$ cat src/rtl/alu_control_mdu_pkg.sv
// ---------------------------------------------------------------------------
// alu_control_mdu_pkg
//   Shared definitions for the MIPS ALU control block and its multiply/divide
//   unit. It holds:
//     - the ALUCtrl operation codes, including MDU (1111), which leaves the ALU idle
//     - the R-type funct codes: the ALU set plus the eight HI/LO instructions
//     - the MDU sequencer state encoding
//     - the combinational decode helpers that the top level uses
// ---------------------------------------------------------------------------
package alu_control_mdu_pkg;

    // ALUOp value from main control meaning "R-type, look at funct"
    localparam logic [3:0] ALUOP_RTYPE = 4'b1111;

    // ALUCtrl codes
    localparam logic [3:0] CTRL_AND  = 4'b0000;
    localparam logic [3:0] CTRL_OR   = 4'b0001;
    localparam logic [3:0] CTRL_ADD  = 4'b0010;
    localparam logic [3:0] CTRL_SLL  = 4'b0011;
    localparam logic [3:0] CTRL_SRL  = 4'b0100;
    localparam logic [3:0] CTRL_SUB  = 4'b0110;
    localparam logic [3:0] CTRL_SLT  = 4'b0111;
    localparam logic [3:0] CTRL_ADDU = 4'b1000;
    localparam logic [3:0] CTRL_SUBU = 4'b1001;
    localparam logic [3:0] CTRL_XOR  = 4'b1010;
    localparam logic [3:0] CTRL_SLTU = 4'b1011;
    localparam logic [3:0] CTRL_NOR  = 4'b1100;
    localparam logic [3:0] CTRL_SRA  = 4'b1101;
    localparam logic [3:0] CTRL_LUI  = 4'b1110;
    localparam logic [3:0] CTRL_MDU  = 4'b1111;

    // R-type funct codes handled by the ALU
    localparam logic [5:0] FN_SLL  = 6'b000000;
    localparam logic [5:0] FN_SRL  = 6'b000010;
    localparam logic [5:0] FN_SRA  = 6'b000011;
    localparam logic [5:0] FN_SLLV = 6'b000100;
    localparam logic [5:0] FN_SRLV = 6'b000110;
    localparam logic [5:0] FN_SRAV = 6'b000111;
    localparam logic [5:0] FN_ADD  = 6'b100000;
    localparam logic [5:0] FN_ADDU = 6'b100001;
    localparam logic [5:0] FN_SUB  = 6'b100010;
    localparam logic [5:0] FN_SUBU = 6'b100011;
    localparam logic [5:0] FN_AND  = 6'b100100;
    localparam logic [5:0] FN_OR   = 6'b100101;
    localparam logic [5:0] FN_XOR  = 6'b100110;
    localparam logic [5:0] FN_NOR  = 6'b100111;
    localparam logic [5:0] FN_SLT  = 6'b101010;
    localparam logic [5:0] FN_SLTU = 6'b101011;

    // R-type funct codes handled by the multiply/divide unit
    localparam logic [5:0] FN_MFHI  = 6'b010000;
    localparam logic [5:0] FN_MTHI  = 6'b010001;
    localparam logic [5:0] FN_MFLO  = 6'b010010;
    localparam logic [5:0] FN_MTLO  = 6'b010011;
    localparam logic [5:0] FN_MULT  = 6'b011000;
    localparam logic [5:0] FN_MULTU = 6'b011001;
    localparam logic [5:0] FN_DIV   = 6'b011010;
    localparam logic [5:0] FN_DIVU  = 6'b011011;

    // MDU sequencer states
    typedef enum logic [1:0] {
        S_IDLE = 2'b00,
        S_RUN  = 2'b01,
        S_FIX  = 2'b10
    } mdu_state_e;

    function automatic logic is_mdu_funct(input logic [5:0] funct);
        logic hit;
        hit = 1'b0;
        case (funct)
            FN_MFHI, FN_MTHI, FN_MFLO, FN_MTLO,
            FN_MULT, FN_MULTU, FN_DIV, FN_DIVU: hit = 1'b1;
            default:                            hit = 1'b0;
        endcase
        return hit;
    endfunction

    // Unknown R-type functs fall back to ADD so the datapath always has a
    // defined operation.
    function automatic logic [3:0] decode_alu_ctrl(input logic [3:0] alu_op,
                                                   input logic [5:0] funct);
        logic [3:0] ctrl;
        ctrl = CTRL_ADD;
        if (alu_op != ALUOP_RTYPE) begin
            ctrl = alu_op;
        end else begin
            case (funct)
                FN_AND:                     ctrl = CTRL_AND;
                FN_OR:                      ctrl = CTRL_OR;
                FN_ADD:                     ctrl = CTRL_ADD;
                FN_ADDU:                    ctrl = CTRL_ADDU;
                FN_SUB:                     ctrl = CTRL_SUB;
                FN_SUBU:                    ctrl = CTRL_SUBU;
                FN_XOR:                     ctrl = CTRL_XOR;
                FN_NOR:                     ctrl = CTRL_NOR;
                FN_SLT:                     ctrl = CTRL_SLT;
                FN_SLTU:                    ctrl = CTRL_SLTU;
                FN_SLL, FN_SLLV:            ctrl = CTRL_SLL;
                FN_SRL, FN_SRLV:            ctrl = CTRL_SRL;
                FN_SRA, FN_SRAV:            ctrl = CTRL_SRA;
                FN_MFHI, FN_MTHI, FN_MFLO, FN_MTLO,
                FN_MULT, FN_MULTU, FN_DIV, FN_DIVU:
                                            ctrl = CTRL_MDU;
                default:                    ctrl = CTRL_ADD;
            endcase
        end
        return ctrl;
    endfunction

endpackage

$ cat src/rtl/alu_control_mdu_mdu_core.sv
// ---------------------------------------------------------------------------
// mdu_core
//   Iterative multiply/divide unit that owns the HI and LO registers.
//   - Multiply uses a radix-2 shift-add step on the operand magnitudes.
//   - Divide uses a radix-2 restoring step on the operand magnitudes.
//   - Signs are corrected in a final cycle.
//
//   state | meaning
//   ------+-------------------------------------------------------------
//   IDLE  | waiting; MTHI/MTLO write HI/LO, MULT/DIV ops latch operands
//   RUN   | one radix-2 step per cycle, DATA_W steps in total
//   FIX   | two's-complement sign correction, HI/LO written
//
// Ports
//   CLK, Reset     clock, synchronous active-high reset
//   issue_i        an MDU instruction is accepted this cycle
//   funct_i        funct field of the accepted instruction
//   a_i, b_i       rs / rt operands
//   busy_o         sequencer not in IDLE
//   hi_o, lo_o     architectural HI / LO
// ---------------------------------------------------------------------------
module mdu_core
    import alu_control_mdu_pkg::*;
#(
    parameter int DATA_W = 32
) (
    input  logic              CLK,
    input  logic              Reset,
    input  logic              issue_i,
    input  logic [5:0]        funct_i,
    input  logic [DATA_W-1:0] a_i,
    input  logic [DATA_W-1:0] b_i,
    output logic              busy_o,
    output logic [DATA_W-1:0] hi_o,
    output logic [DATA_W-1:0] lo_o
);

    localparam int CNT_W = $clog2(DATA_W) + 1;

    mdu_state_e        state_q;
    logic [CNT_W-1:0]  count_q;
    // acc_q: upper product half (multiply) or partial remainder (divide)
    // wrk_q: multiplier shifting out (multiply) or dividend -> quotient (divide)
    logic [DATA_W-1:0] acc_q;
    logic [DATA_W-1:0] wrk_q;
    logic [DATA_W-1:0] opb_q;
    logic [DATA_W-1:0] hi_q;
    logic [DATA_W-1:0] lo_q;
    logic              is_div_q;
    logic              neg_lo_q;
    logic              neg_hi_q;
    logic              div0_q;

    // Operand preparation at issue
    logic              is_signed;
    logic              a_neg;
    logic              b_neg;
    logic [DATA_W-1:0] a_mag;
    logic [DATA_W-1:0] b_mag;

    assign is_signed = (funct_i == FN_MULT) || (funct_i == FN_DIV);
    assign a_neg     = is_signed & a_i[DATA_W-1];
    assign b_neg     = is_signed & b_i[DATA_W-1];
    // The most negative value maps onto itself, which is the correct
    // unsigned magnitude 2^(DATA_W-1).
    assign a_mag     = a_neg ? -a_i : a_i;
    assign b_mag     = b_neg ? -b_i : b_i;

    // One radix-2 iteration
    logic [DATA_W:0]   mul_sum;
    logic [DATA_W:0]   div_shift;
    logic              div_ge;
    logic [DATA_W-1:0] div_diff;
    logic [DATA_W-1:0] acc_d;
    logic [DATA_W-1:0] wrk_d;

    always_comb begin
        mul_sum   = {1'b0, acc_q} + {1'b0, opb_q};
        div_shift = {acc_q, wrk_q[DATA_W-1]};
        div_ge    = (div_shift >= {1'b0, opb_q});
        // Only used when div_ge holds, where the true difference fits in
        // DATA_W bits, so modulo arithmetic on the low bits is exact.
        div_diff  = div_shift[DATA_W-1:0] - opb_q;
        acc_d     = acc_q;
        wrk_d     = wrk_q;
        if (is_div_q) begin
            if (div_ge) begin
                acc_d = div_diff;
                wrk_d = {wrk_q[DATA_W-2:0], 1'b1};
            end else begin
                acc_d = div_shift[DATA_W-1:0];
                wrk_d = {wrk_q[DATA_W-2:0], 1'b0};
            end
        end else if (wrk_q[0]) begin
            acc_d = mul_sum[DATA_W:1];
            wrk_d = {mul_sum[0], wrk_q[DATA_W-1:1]};
        end else begin
            acc_d = {1'b0, acc_q[DATA_W-1:1]};
            wrk_d = {acc_q[0], wrk_q[DATA_W-1:1]};
        end
    end

    // Final sign correction
    logic [2*DATA_W-1:0] prod_mag;
    logic [2*DATA_W-1:0] prod_fix;
    logic [DATA_W-1:0]   quo_fix;
    logic [DATA_W-1:0]   rem_fix;
    logic [DATA_W-1:0]   hi_d;
    logic [DATA_W-1:0]   lo_d;

    always_comb begin
        prod_mag = {acc_q, wrk_q};
        prod_fix = neg_lo_q ? -prod_mag : prod_mag;
        quo_fix  = neg_lo_q ? -wrk_q : wrk_q;
        // The remainder takes the dividend's sign. For a zero divisor the
        // restoring loop leaves |dividend| here, so HI ends up as the
        // dividend itself.
        rem_fix  = neg_hi_q ? -acc_q : acc_q;
        if (!is_div_q) begin
            hi_d = prod_fix[2*DATA_W-1:DATA_W];
            lo_d = prod_fix[DATA_W-1:0];
        end else if (div0_q) begin
            hi_d = rem_fix;
            lo_d = '1;
        end else begin
            hi_d = rem_fix;
            lo_d = quo_fix;
        end
    end

    always_ff @(posedge CLK) begin
        if (Reset) begin
            state_q  <= S_IDLE;
            count_q  <= '0;
            acc_q    <= '0;
            wrk_q    <= '0;
            opb_q    <= '0;
            hi_q     <= '0;
            lo_q     <= '0;
            is_div_q <= 1'b0;
            neg_lo_q <= 1'b0;
            neg_hi_q <= 1'b0;
            div0_q   <= 1'b0;
        end else begin
            case (state_q)
                S_IDLE: begin
                    if (issue_i) begin
                        case (funct_i)
                            FN_MTHI: hi_q <= a_i;
                            FN_MTLO: lo_q <= a_i;
                            FN_MULT, FN_MULTU, FN_DIV, FN_DIVU: begin
                                is_div_q <= (funct_i == FN_DIV) || (funct_i == FN_DIVU);
                                neg_lo_q <= a_neg ^ b_neg;
                                neg_hi_q <= a_neg;
                                div0_q   <= (b_i == '0);
                                acc_q    <= '0;
                                wrk_q    <= a_mag;
                                opb_q    <= b_mag;
                                count_q  <= CNT_W'(DATA_W);
                                state_q  <= S_RUN;
                            end
                            default: ;
                        endcase
                    end
                end
                S_RUN: begin
                    acc_q   <= acc_d;
                    wrk_q   <= wrk_d;
                    count_q <= count_q - CNT_W'(1);
                    if (count_q == CNT_W'(1)) begin
                        state_q <= S_FIX;
                    end
                end
                S_FIX: begin
                    hi_q    <= hi_d;
                    lo_q    <= lo_d;
                    state_q <= S_IDLE;
                end
                default: state_q <= S_IDLE;
            endcase
        end
    end

    assign busy_o = (state_q != S_IDLE);
    assign hi_o   = hi_q;
    assign lo_o   = lo_q;

endmodule

$ cat src/rtl/alu_control_mdu.sv
// ---------------------------------------------------------------------------
// alu_control_mdu
//   ALU control for the single-cycle MIPS core, with a multi-cycle
//   multiply/divide unit. ALUOp/FuncCode decode stays combinational.
//   Stall holds PC/IR when an MDU instruction arrives while the unit is
//   busy. Non-MDU instructions keep flowing and overlap with the unit.
//
// Ports
//   CLK, Reset   clock, synchronous active-high reset
//   InstrValid   current instruction is real (not a bubble)
//   ALUOp        main-control op; 1111 selects the funct decode
//   FuncCode     instruction funct field
//   A, B         rs / rt values
//   ALUCtrl      ALU operation code (1111 = ALU idle, MDU op)
//   MduOut       HI or LO for MFHI / MFLO, zero otherwise
//   MduSel       datapath writes MduOut instead of the ALU result
//   Stall        hold PC/IR this cycle
//   Busy         MDU iterating
// ---------------------------------------------------------------------------
module alu_control_mdu
    import alu_control_mdu_pkg::*;
#(
    parameter int DATA_W = 32
) (
    input  logic              CLK,
    input  logic              Reset,
    input  logic              InstrValid,
    input  logic [3:0]        ALUOp,
    input  logic [5:0]        FuncCode,
    input  logic [DATA_W-1:0] A,
    input  logic [DATA_W-1:0] B,
    output logic [3:0]        ALUCtrl,
    output logic [DATA_W-1:0] MduOut,
    output logic              MduSel,
    output logic              Stall,
    output logic              Busy
);

    logic              mdu_instr;
    logic              mdu_busy;
    logic              mdu_issue;
    logic              rd_hilo;
    logic [DATA_W-1:0] hi;
    logic [DATA_W-1:0] lo;

    assign ALUCtrl = decode_alu_ctrl(ALUOp, FuncCode);

    // Nothing issues or reads while reset is applied, so the outputs stay
    // quiet during the reset cycle as well as after it.
    assign mdu_instr = InstrValid && !Reset && (ALUOp == ALUOP_RTYPE)
                       && is_mdu_funct(FuncCode);
    assign Stall     = mdu_instr && mdu_busy;
    assign mdu_issue = mdu_instr && !mdu_busy;
    assign rd_hilo   = (FuncCode == FN_MFHI) || (FuncCode == FN_MFLO);
    assign MduSel    = mdu_issue && rd_hilo;
    assign MduOut    = !MduSel ? '0 : ((FuncCode == FN_MFHI) ? hi : lo);
    assign Busy      = mdu_busy;

    mdu_core #(
        .DATA_W (DATA_W)
    ) u_core (
        .CLK     (CLK),
        .Reset   (Reset),
        .issue_i (mdu_issue),
        .funct_i (FuncCode),
        .a_i     (A),
        .b_i     (B),
        .busy_o  (mdu_busy),
        .hi_o    (hi),
        .lo_o    (lo)
    );

endmodule
$ cat config.mk
export PLATFORM = ihp-sg13g2
export DESIGN_NAME = alu_control_mdu
export DESIGN_NICKNAME = d
export VERILOG_FILES = /design/src/rtl/alu_control_mdu_pkg.sv /design/src/rtl/alu_control_mdu_mdu_core.sv /design/src/rtl/alu_control_mdu.sv
export SDC_FILE = /design/constraint.sdc
export NUM_CORES = 1
export LEC_CHECK = 0
export BUFFER_PORTS_ARGS = -buffer_cell sg13g2_buf_4
export CAP_MARGIN = 25
export CORE_ASPECT_RATIO = 0.8
export CORE_MARGIN = 20
export CORE_UTILIZATION = 40
export DETAILED_ROUTE_END_ITERATION = 7
export RECOVER_POWER = 100
export SYNTH_ARGS = -nofsm -noshare
export SYNTH_HDL_FRONTEND = slang
export SYNTH_HIERARCHICAL = 1
export SYNTH_SLANG_ARGS = --single-unit
$ cat constraint.sdc
create_clock -name CLK -period 5.7 [get_ports CLK]
set_input_delay 0.57 -clock CLK [delete_from_list [all_inputs] [get_ports CLK]]
set_output_delay 0.57 -clock CLK [all_outputs]
set_load 0.02 [all_outputs]
==> reports/qor.yml, run 1 <==
status: "finished, violations left"
violations: "max-fanout violations"
reg2reg_from: "u_core/acc_q[1]"
yosysTopAreaCellShare_pct: 28.55
hp-class: "reg -> reg"
synth_cell_types: 40
post-route-min-period_ps: 3417
routabilityCongestion: 0.5382
core_sq_um: 72240
initial_core_util_pct: 40.86
layout-drive-gt1-share_pct: 6.379
synth_area_sq_um: 29510
setup_viol: 0
regArea_sq_um: 8426
ant_nets: 0
grt-ovfl-total: 0
grt_pass1_wl_um: 108500
drv_cap: 0
cts_tree: "done"
total_power_uw: 3516
cp_slowest_stage_delay_ps: 490
dpl.hpwl_um: 58160
path_cells: "buf_1 -> inv_1 -> a221oi_1 -> o21ai_1 -> a21oi_1 -> or2_1 -> a22oi_1 -> a221oi_1 -> o21ai_1 -> a21o_1 -> buf_1 -> buf_1 -> buf_1 -> nor2_1 -> xnor2_1 -> a21oi_1 -> a21o_1"
worstPathRequired_ps: 5890
slowest_stage: "a221oi_1"
drt_first_pass_iters: 5
cp.arrival_ps: 3600
final_common_cell: "nor2_1"
cts_hold_buf: 0
clk_pin_slew_ps: 20
cts_resized: 0
power_density_nw_per_um2: 106.7
crit_type: "reg -> reg"
cp-startpoint: "u_core/acc_q[1]"
clk_latency_ps: 310
multiInputGateArea_sq_um: 17530
antenna_cells: 0
fmax_ghz: 0.2927
cp_max_fo: 8
yosysTopAreaCell: "dfrbpq_1"
fill_cells: 4503
drc: 0
tightestPinTransition_ps: 613.6
grt_max_degree: 17
grt_pass1_vias: 15970
dieArea_sq_um: 97250
finClkSkew_ps: 14.07
leakage_uw: 2.599
end_kind: "register"
hold_violations: 0
critPathMostFrequentCell: "buf_1"
vdd_drop_max_mv: 3.563
die_x_um: 343.7
hold_path_startpoint: "u_core/count_q[5]"
clkSinkCount: 172
clock_path_buffers: 3
drtIter0Drc: 837
synthCells: 2327
die_y_um: 283.0
post-cts-setup-buffers: 0
max_slew_margin_pct: 75.53
synthTopCellsByArea: "dfrbpq_1, xnor2_1, nor2_1"
grt_setup_unrepaired: "false"
vias_per_cell: 6.260
rows: 63
seq_area_frac_synth_pct: 28.55
fin_setup_tns_ps: 0
totalWireLength_um: 71670
io_pins: 116
finalMaxSlewViolations: 0
wire_per_inst_um: 27.88
cts_root_buf: "buf_16"
mostFrequentLayoutCells: "nor2_1, nand2_1, buf_1"
synthToLayoutAreaGrowth_pct: 11.59
drv_fanout: 1
synth_ff_type: "dfrbpq_1"
numCtsBuffers: 49
ys_ff_latch: 172
io_buffers: 115
grt_usage_pct: 9.449
h-tree-depth: 5
nets: 2638
cp-start-kind: "register"
via_count: 16090
tap_cells: 0
ys_warn_count: 4
fin_crit_sh_pct: 59.94
avgSynthCellArea_sq_um: 12.68
antenna_found_initial: 0
[worst max-delay path, delay by kind of cell (launching register included)]
kind,cells,cell delay (ps)
AO/OA/AOI/OAI,9,1910
buffers and inverters,5,780
AND/OR/NAND/NOR,2,290
flip-flops,1,230
XOR/XNOR,1,110
[state kept, by name (all words and copies together) (netlist names)]
name	flops
u_core/count_q	6
u_core/opb_q	32
u_core/lo_o	32
u_core/is_div_q	1
u_core/wrk_q	32
u_core/div0_q	1
u_core/neg_hi_q	1
u_core/state_q	2
u_core/hi_o	32
u_core/acc_q	32
u_core/neg_lo_q	1
[power breakdown]
part	internal (uW)	total (uW)	switching, uW
sequential	1640	1640	0.160
combinational	46.6	121	74.3
clock	1250	1760	504
total	2930	3520	578
[routing by layer]
| metal | GRT usage (%) | routed length [um] | vias to the layer above |
|---|---|---|---|
| Metal4 | 0.2297 | 2948 | 10 |
| Metal5 | 0 | 42 | - |
| Metal2 | 20.62 | 32680 | 7418 |
| Metal3 | 17.22 | 36000 | 527 |
| Metal1 | - | - | 8139 |
[area by class of cell]
cell class	count	area share, %
timing repair buffer	303	8.505
multi-input combinational	1744	53.21
sequential	172	25.58
clock buffer	49	6.748
tie	172	3.790
clock inverter	12	0.1983
inverter	119	1.967
[stage by stage]
step,instance area (sq um),util [%],std cells,setup WS [ps],hold slack [ps]
final,32940,45.59,2571,2283,302.1
after global routing,32940,45.59,2571,1989,318.6
after CTS,33340,46.15,2571,2435,299.6
after detailed placement,31050,42.99,2510,2453,293.2
after global placement,31050,42.99,2510,2548,285.8
after floorplan,30760,-,2498,3184,261.1
[synth_stat cells (all sizes together), types with 24 or more instances]
library cell    n
nor4           32
dfrbpq        172
nand2         265
xnor2         195
and2           24
nand2b         60
nand3          52
nor3           75
mux2           43
or2            28
inv           119
buf           289
o21ai         193
xor2           52
nor2          284
a21o           28
a221oi         54
a22oi          64
nor2b          29
a21oi         213
[path summary, 6_finish.rpt]
check / end / slack (ps) / cells past startpoint
min: u_core/state_q[1] / 300 / 1
min reg2reg: u_core/state_q[1] / 300 / 1
max: u_core/acc_q[8] / 2280 / 17
max reg2reg: u_core/acc_q[8] / 2280 / 17
[cells by family (layout without fill, tap and decap cells)]
group                  count (synthesis)  after routing  share of synthesized area [%]
flip-flops                           172            172                          28.55
buffers and inverters                410            483                          11.47
AND/OR/NAND/NOR                      902            902                          25.86
XOR/XNOR                             247            247                          12.15
other                                  1            172                        0.02459
AO/OA/AOI/OAI                        552            552                          19.30
multiplexers                          43             43                          2.644
No activity file was read; power rests on OpenSTA's default activity.
==> run 2: changes to the inputs <==
clock period = 2.9 ns   (was 5.7 ns; I/O delays follow)
==> run 2 against run 1 <==
The flow still finishes with violations (max-fanout violations). Sequential share of layout area down 0.26 points. Worst hold slack got worse by 110 ps. Clock skew is 0.83 ps higher. First-iteration DRC count grew 18%. Combinational power increased by 98%. Via count up 0.33%. Critical path type is now in -> reg. Largest cell class unchanged. Largest power group unchanged. Highest routed layer unchanged.
==> reports/qor.yml, run 2 (synthesis results as in run 1) <==
cts_resized: 0  # unchanged
hold_violations: 0  # unchanged
grt_setup_unrepaired: "false"  # unchanged
multiInputGateArea_sq_um: 17570  # was 17530 sq um
numCtsBuffers: 49  # unchanged
cts_root_buf: "buf_16"  # unchanged
clkSinkCount: 172  # unchanged
r2r_slack_ps: 180  # was 2280 ps
drv_fanout: 1  # unchanged
die_x_um: 343.7  # unchanged
grt_pass1_vias: 16000  # was 15970
clkPwrFrac_pct: 49.9  # was 50.0%
drt_first_pass_iters: 5  # unchanged
layout-drive-gt1-share_pct: 7.033  # was 6.379%
h-tree-depth: 5  # unchanged
status: "finished, violations left"  # unchanged
routed-wl-metal4_um: 2504  # was 2948 um
dieArea_sq_um: 97250  # unchanged
cp_slowest_stage_delay_ps: 590  # was 490 ps
antenna_cells: 0  # unchanged
regArea_sq_um: 8426  # unchanged
tightestPinTransition_ps: 852.7  # was 613.6 ps
clk_pin_slew_ps: 20  # about the same
ant_nets: 0  # unchanged
hp-class: "in -> reg"  # was reg -> reg
crit_path_end: "u_core/wrk_q[30]"  # was u_core/acc_q[8]
grt_pass1_wl_um: 109600  # was 108500 um
combPwrFrac_pct: 3.5  # was 3.4%
worstPathRequired_ps: 3080  # was 5890 ps
tap_cells: 0  # unchanged
post-route-util_pct: 46.06  # was 45.59%
dp_slack_ps: 173.4  # was 2453 ps
power_density_nw_per_um2: 207.5  # was 106.7 nW/um^2
synthToLayoutAreaGrowth_pct: 12.74  # was 11.59%
leakage_uw: 2.575  # was 2.599 uW
max_slew_margin_pct: 65.99  # was 75.53%
p_int_uw: 5771  # was 2935 uW
fmax_ghz: 0.3673
mostFrequentLayoutCells: "nor2_1, nand2_1, buf_1"  # unchanged
seqPwrFrac_pct: 46.6  # about the same
setup_ws_ps: 177.5  # was 2283 ps
vdd_drop_max_mv: 7.503  # was 3.563 mV
metal2Wirelength_um: 32810  # was 32680 um
drtIter0Drc: 984  # was 837
cp-startpoint: "A[1]"  # was u_core/acc_q[1]
wire_per_inst_um: 27.67  # was 27.88 um
design_area_sq_um: 33270  # was 32940 sq um
post-route-min-period_ps: 2723
reg2reg_to: "u_core/hi_o[10]"  # was u_core/acc_q[8]
slowest_stage: "nor4_1"  # was a221oi_1
grt_usage_pct: 9.523  # was 9.449%
vias_per_cell: 6.206  # was 6.260
clock_path_buffers: 3  # unchanged
totalWireLength_um: 71990  # was 71670 um
cp.arrival_ps: 2900  # was 3600 ps
p_switching_uw: 1131  # was 578.3 uW
violations: "max-fanout violations"  # unchanged
grt-ovfl-total: 0  # unchanged
finalMaxSlewViolations: 0  # unchanged
grt_max_degree: 17  # unchanged
end_kind: "register"  # unchanged
path_cells: "buf_4 -> nor4_2 -> nand4_1 -> nor4_1 -> nand4_1 -> nor4_1 -> and3_1 -> nand4_1 -> nand2_1 -> xnor2_1 -> o21ai_1 -> nor2_1 -> a21oi_1 -> nor2_1"  # was buf_1 -> inv_1 -> a221oi_1 -> o21ai_1 -> a21oi_1 -> or2_1 -> a22oi_1 -> a221oi_1 -> o21ai_1 -> a21o_1 -> buf_1 -> buf_1 -> buf_1 -> nor2_1 -> xnor2_1 -> a21oi_1 -> a21o_1
finClkSkew_ps: 14.90  # was 14.07 ps
io_pins: 116  # unchanged
rr_worst_depth: 14  # was 17
via_count: 16150  # was 16090
metal3_length_um: 36490  # was 36000 um
core_sq_um: 72240  # unchanged
antenna_found_initial: 0  # unchanged
swShare_pct: 16.38  # was 16.45%
post-cts-setup-buffers: 0  # unchanged
clk_latency_ps: 310  # about the same
setup_viol: 0  # unchanged
cts_tree: "done"  # unchanged
crit_type: "in -> reg"  # was reg -> reg
dpl_cell_area_sq_um: 31320  # was 31050 sq um
die_y_um: 283.0  # unchanged
reg2reg_from: "u_core/wrk_q[2]"  # was u_core/acc_q[1]
cts_hold_buf: 0  # unchanged
fin_setup_tns_ps: 0  # unchanged
rows: 63  # unchanged
fin_crit_sh_pct: 93.88
dpl.hpwl_um: 58690  # was 58160 um
cp_max_fo: 6  # was 8
final_common_cell: "nor2_1"  # unchanged
initial_core_util_pct: 40.86  # unchanged
drv_cap: 0  # unchanged
routabilityCongestion: 0.5280  # was 0.5382
drc: 0  # unchanged
nets: 2669  # was 2638
io_buffers: 115  # unchanged
fill_cells: 4509  # was 4503
critPathMostFrequentCell: "nand4_1"  # was buf_1
cp-start-kind: "input pin"  # was register
==> run 2: cell count changes in the layout (fill, tap and decap cells not counted), sizes merged <==
cell  delta
buf     +31
==> run 2: worst min path at each step <==
stage / end / startpoint / cells after the start
global placement: u_core/state_q[1] / u_core/count_q[5] / 1
detailed placement: u_core/state_q[1] / u_core/count_q[5] / 1
global route: u_core/opb_q[0] / B[0] / 3
finish: u_core/count_q[5] / Reset / 2
floorplan: u_core/div0_q / u_core/div0_q / 2
CTS: u_core/opb_q[0] / B[0] / 3
==> run 2: area by class of cell <==
class                   count  area share [%]
tie cells                 172           3.752
inverters                 119           1.947
clock inverters            12          0.1963
flip-flops and latches    172           25.32
clock buffers              49           6.680
multi-input cells        1744           52.81
repair buffers            334           9.297
==> run 2: power by group through the flow <==
| stage | combinational (uW) | sequential [uW] | clock (uW) |
|---|---|---|---|
| after floorplan | 127 | 3240 | 0 |
| after global placement | 235 | 3240 | 0 |
| after detailed placement | 238 | 3240 | 0 |
| after CTS | 239 | 3220 | 3460 |
| after global routing | 264 | 3220 | 3580 |
| final | 240 | 3220 | 3450 |
==> run 2: per-layer routing <==
metal / part of all wire (%) / GRT usage (%)
Metal2: 46 / 20.69
Metal3: 51 / 17.42
Metal4: 3.5 / 0.1690
Metal5: 0.26 / 0.05281
==> run 2: stage by stage <==
step | power, uW | cells | hold slack, ps
2_1_floorplan | 3368 | 2498 | 261.1
3_3_place_gp | 3476 | 2540 | 292.9
3_5_place_dp | 3479 | 2540 | 292.2
4_1_cts | 6920 | 2601 | 152.8
5_1_grt | 7056 | 2602 | 135.2
6_report | 6904 | 2602 | 188.7
==> run 2: worst max-delay path, delay by kind of cell <==
| kind | cells | cell delay [ps] |
|---|---|---|
| compound gates | 2 | 110 |
| xor+xnor | 1 | 100 |
| simple gates | 10 | 2310 |
| buf+inv | 1 | 80 |
==> run 3: changes to the inputs <==
CORE_UTILIZATION = 57   (was 40)
PLACE_DENSITY = 0.79   (was unset)
==> run 3 against run 2 <==
The flow still finishes with violations (max-fanout violations). Sequential cell count unchanged. Combinational power about the same. Count of clock-buffer cells in the layout unchanged. Non-clock buffer count increased by 9. Global-route usage increased by 3.1 points. Clock skew decreased by 7.3 ps. Largest power group is now sequential cells.
==> reports/qor.yml, run 3 (synthesis results as in run 1) <==
drv_cap: 0  # unchanged
fill_cells: 2699  # was 4509
antenna_found_initial: 0  # unchanged
dieArea_sq_um: 71700  # was 97250 sq um
post-cts-setup-buffers: 0  # unchanged
cts_tree: "done"  # unchanged
dpl.hpwl_um: 55700  # was 58690 um
violations: "max-fanout violations"  # unchanged
routabilityCongestion: 0.5378  # was 0.5280
drtIter0Drc: 1202  # was 984
multiInputGateArea_sq_um: 17570  # about the same
metal3_length_um: 33710  # was 36490 um
end_kind: "register"  # unchanged
mostFrequentLayoutCells: "nor2_1, nand2_1, buf_1"  # unchanged
reg2reg_to: "u_core/hi_o[17]"  # was u_core/hi_o[10]
synthToLayoutAreaGrowth_pct: 10.64  # was 12.74%
hold_violations: 0  # unchanged
ant_nets: 0  # unchanged
clkSinkCount: 172  # unchanged
rr_worst_depth: 15  # was 14
antenna_cells: 0  # unchanged
grt_usage_pct: 12.61  # was 9.523%
crit_path_end: "u_core/hi_o[17]"  # was u_core/wrk_q[30]
numCtsBuffers: 49  # unchanged
drt_first_pass_iters: 5  # unchanged
cts_root_buf: "buf_8"  # was buf_16
status: "finished, violations left"  # unchanged
routed-wl-metal4_um: 3673  # was 2504 um
die_y_um: 243.5  # was 283.0 um
cp-startpoint: "u_core/wrk_q[2]"  # was A[1]
grt_pass1_vias: 16140  # was 16000
cp_max_fo: 7  # was 6
post-route-min-period_ps: 2723  # about the same
h-tree-depth: 5  # unchanged
regArea_sq_um: 8426  # unchanged
io_buffers: 115  # unchanged
fin_crit_sh_pct: 93.89  # was 93.88%
clock_path_buffers: 3  # unchanged
io_pins: 116  # unchanged
critPathMostFrequentCell: "nor4_2"  # was nand4_1
setup_viol: 0  # unchanged
drc: 0  # unchanged
via_count: 16400  # was 16150
nets: 2678  # was 2669
r2r_slack_ps: 180  # about the same
fmax_ghz: 0.3673  # about the same
grt_max_degree: 17  # unchanged
hp-class: "in -> reg"  # unchanged
vias_per_cell: 6.281  # was 6.206
layout-drive-gt1-share_pct: 7.124  # was 7.033%
worstPathRequired_ps: 3160  # was 3080 ps
grt_pass1_wl_um: 107900  # was 109600 um
wire_per_inst_um: 26.62  # was 27.67 um
reg2reg_from: "u_core/wrk_q[2]"  # unchanged
tap_cells: 0  # unchanged
cp_slowest_stage_delay_ps: 290  # was 590 ps
tightestPinTransition_ps: 1016  # was 852.7 ps
clk_pin_slew_ps: 30  # was 20 ps
max_slew_margin_pct: 59.48  # was 65.99%
vdd_drop_max_mv: 5.038  # was 7.503 mV
totalWireLength_um: 69500  # was 71990 um
finalMaxSlewViolations: 0  # unchanged
cts_resized: 0  # unchanged
cp.arrival_ps: 2980  # was 2900 ps
grt-ovfl-total: 0  # unchanged
initial_core_util_pct: 58.02  # was 40.86%
metal2Wirelength_um: 32050  # was 32810 um
cts_hold_buf: 0  # unchanged
design_area_sq_um: 32650  # was 33270 sq um
path_cells: "or4_1 -> nor4_2 -> nand3_1 -> or4_1 -> nor4_2 -> nand3_1 -> buf_4 -> nor4_2 -> nand2b_1 -> buf_1 -> nand2b_1 -> o21ai_1 -> xnor2_1 -> a22oi_1 -> inv_1"  # was buf_4 -> nor4_2 -> nand4_1 -> nor4_1 -> nand4_1 -> nor4_1 -> and3_1 -> nand4_1 -> nand2_1 -> xnor2_1 -> o21ai_1 -> nor2_1 -> a21oi_1 -> nor2_1
clk_latency_ps: 380  # was 310 ps
fin_setup_tns_ps: 0  # unchanged
power_density_nw_per_um2: 182.6  # was 207.5 nW/um^2
rows: 53  # was 63
finClkSkew_ps: 7.565  # was 14.90 ps
cp-start-kind: "register"  # was input pin
drv_fanout: 1  # unchanged
dpl_cell_area_sq_um: 31380  # was 31320 sq um
leakage_uw: 1.298  # was 2.575 uW
post-route-util_pct: 64.19  # was 46.06%
crit_type: "reg -> reg"  # was in -> reg
die_x_um: 294.4  # was 343.7 um
final_common_cell: "nor2_1"  # unchanged
core_sq_um: 50870  # was 72240 sq um
slowest_stage: "or4_1"  # was nor4_1
-- run 3: cell count changes in the layout (fill, tap and decap cells not counted), moves of 2 or more --
cell     delta
a21oi_1     +8
a21oi_2     -8
buf_1       +2
buf_16     -33
buf_4       +7
buf_8      +32
nor4_1      -3
nor4_2      +3
-- run 3: stage by stage --
step                power, uW  setup WS [ps]  hold slack, ps  cells
finish                   5963          177.3           115.6   2611
global route             6101         -9.488           83.31   2611
CTS                      5962          217.9           82.42   2609
detailed placement       3476          140.2           300.2   2548
global placement         3472          222.2           289.7   2548
floorplan                3368          601.9           261.1   2498
-- run 3: layout make-up --
| cell class | instances | share of cell area, % |
|---|---|---|
| multi-input cells | 1744 | 53.80 |
| inverters | 119 | 1.984 |
| clock inverters | 12 | 0.2000 |
| flip-flops and latches | 172 | 25.80 |
| tie cells | 172 | 3.823 |
| clock buffers | 49 | 4.606 |
| repair buffers | 343 | 9.785 |
-- run 3: metal layers --
metal	GRT usage (%)	up-vias	share of wire (%)
Metal1	-	8233	-
Metal4	0.3747	12	5.3
Metal3	21.95	646	48
Metal2	28.77	7508	46
Metal5	0	-	0.098
-- run 3: how the worst min path moves through the flow --
stage,startpoint,to,depth (start not counted)
after floorplan,u_core/div0_q,u_core/div0_q,2
after global placement,u_core/div0_q,u_core/div0_q,2
after detailed placement,u_core/lo_o[30],u_core/lo_o[30],2
after CTS,B[0],u_core/opb_q[0],3
after global routing,B[0],u_core/opb_q[0],3
final,B[0],u_core/opb_q[0],3
-- run 3: worst max-delay path: cells and delay by family (launching register included) --
| kind | cells | cell delay (ps) |
|---|---|---|
| buffers and inverters | 3 | 350 |
| flip-flops | 1 | 240 |
| AND/OR/NAND/NOR | 9 | 1660 |
| AO/OA/AOI/OAI | 2 | 230 |
| XOR/XNOR | 1 | 120 |
-- run 3: report_power, final --
part           switching (uW)  internal, uW
Sequential              0.334          3210
Clock                     859          1650
Combinational             146          93.2
Total                    1010          4960
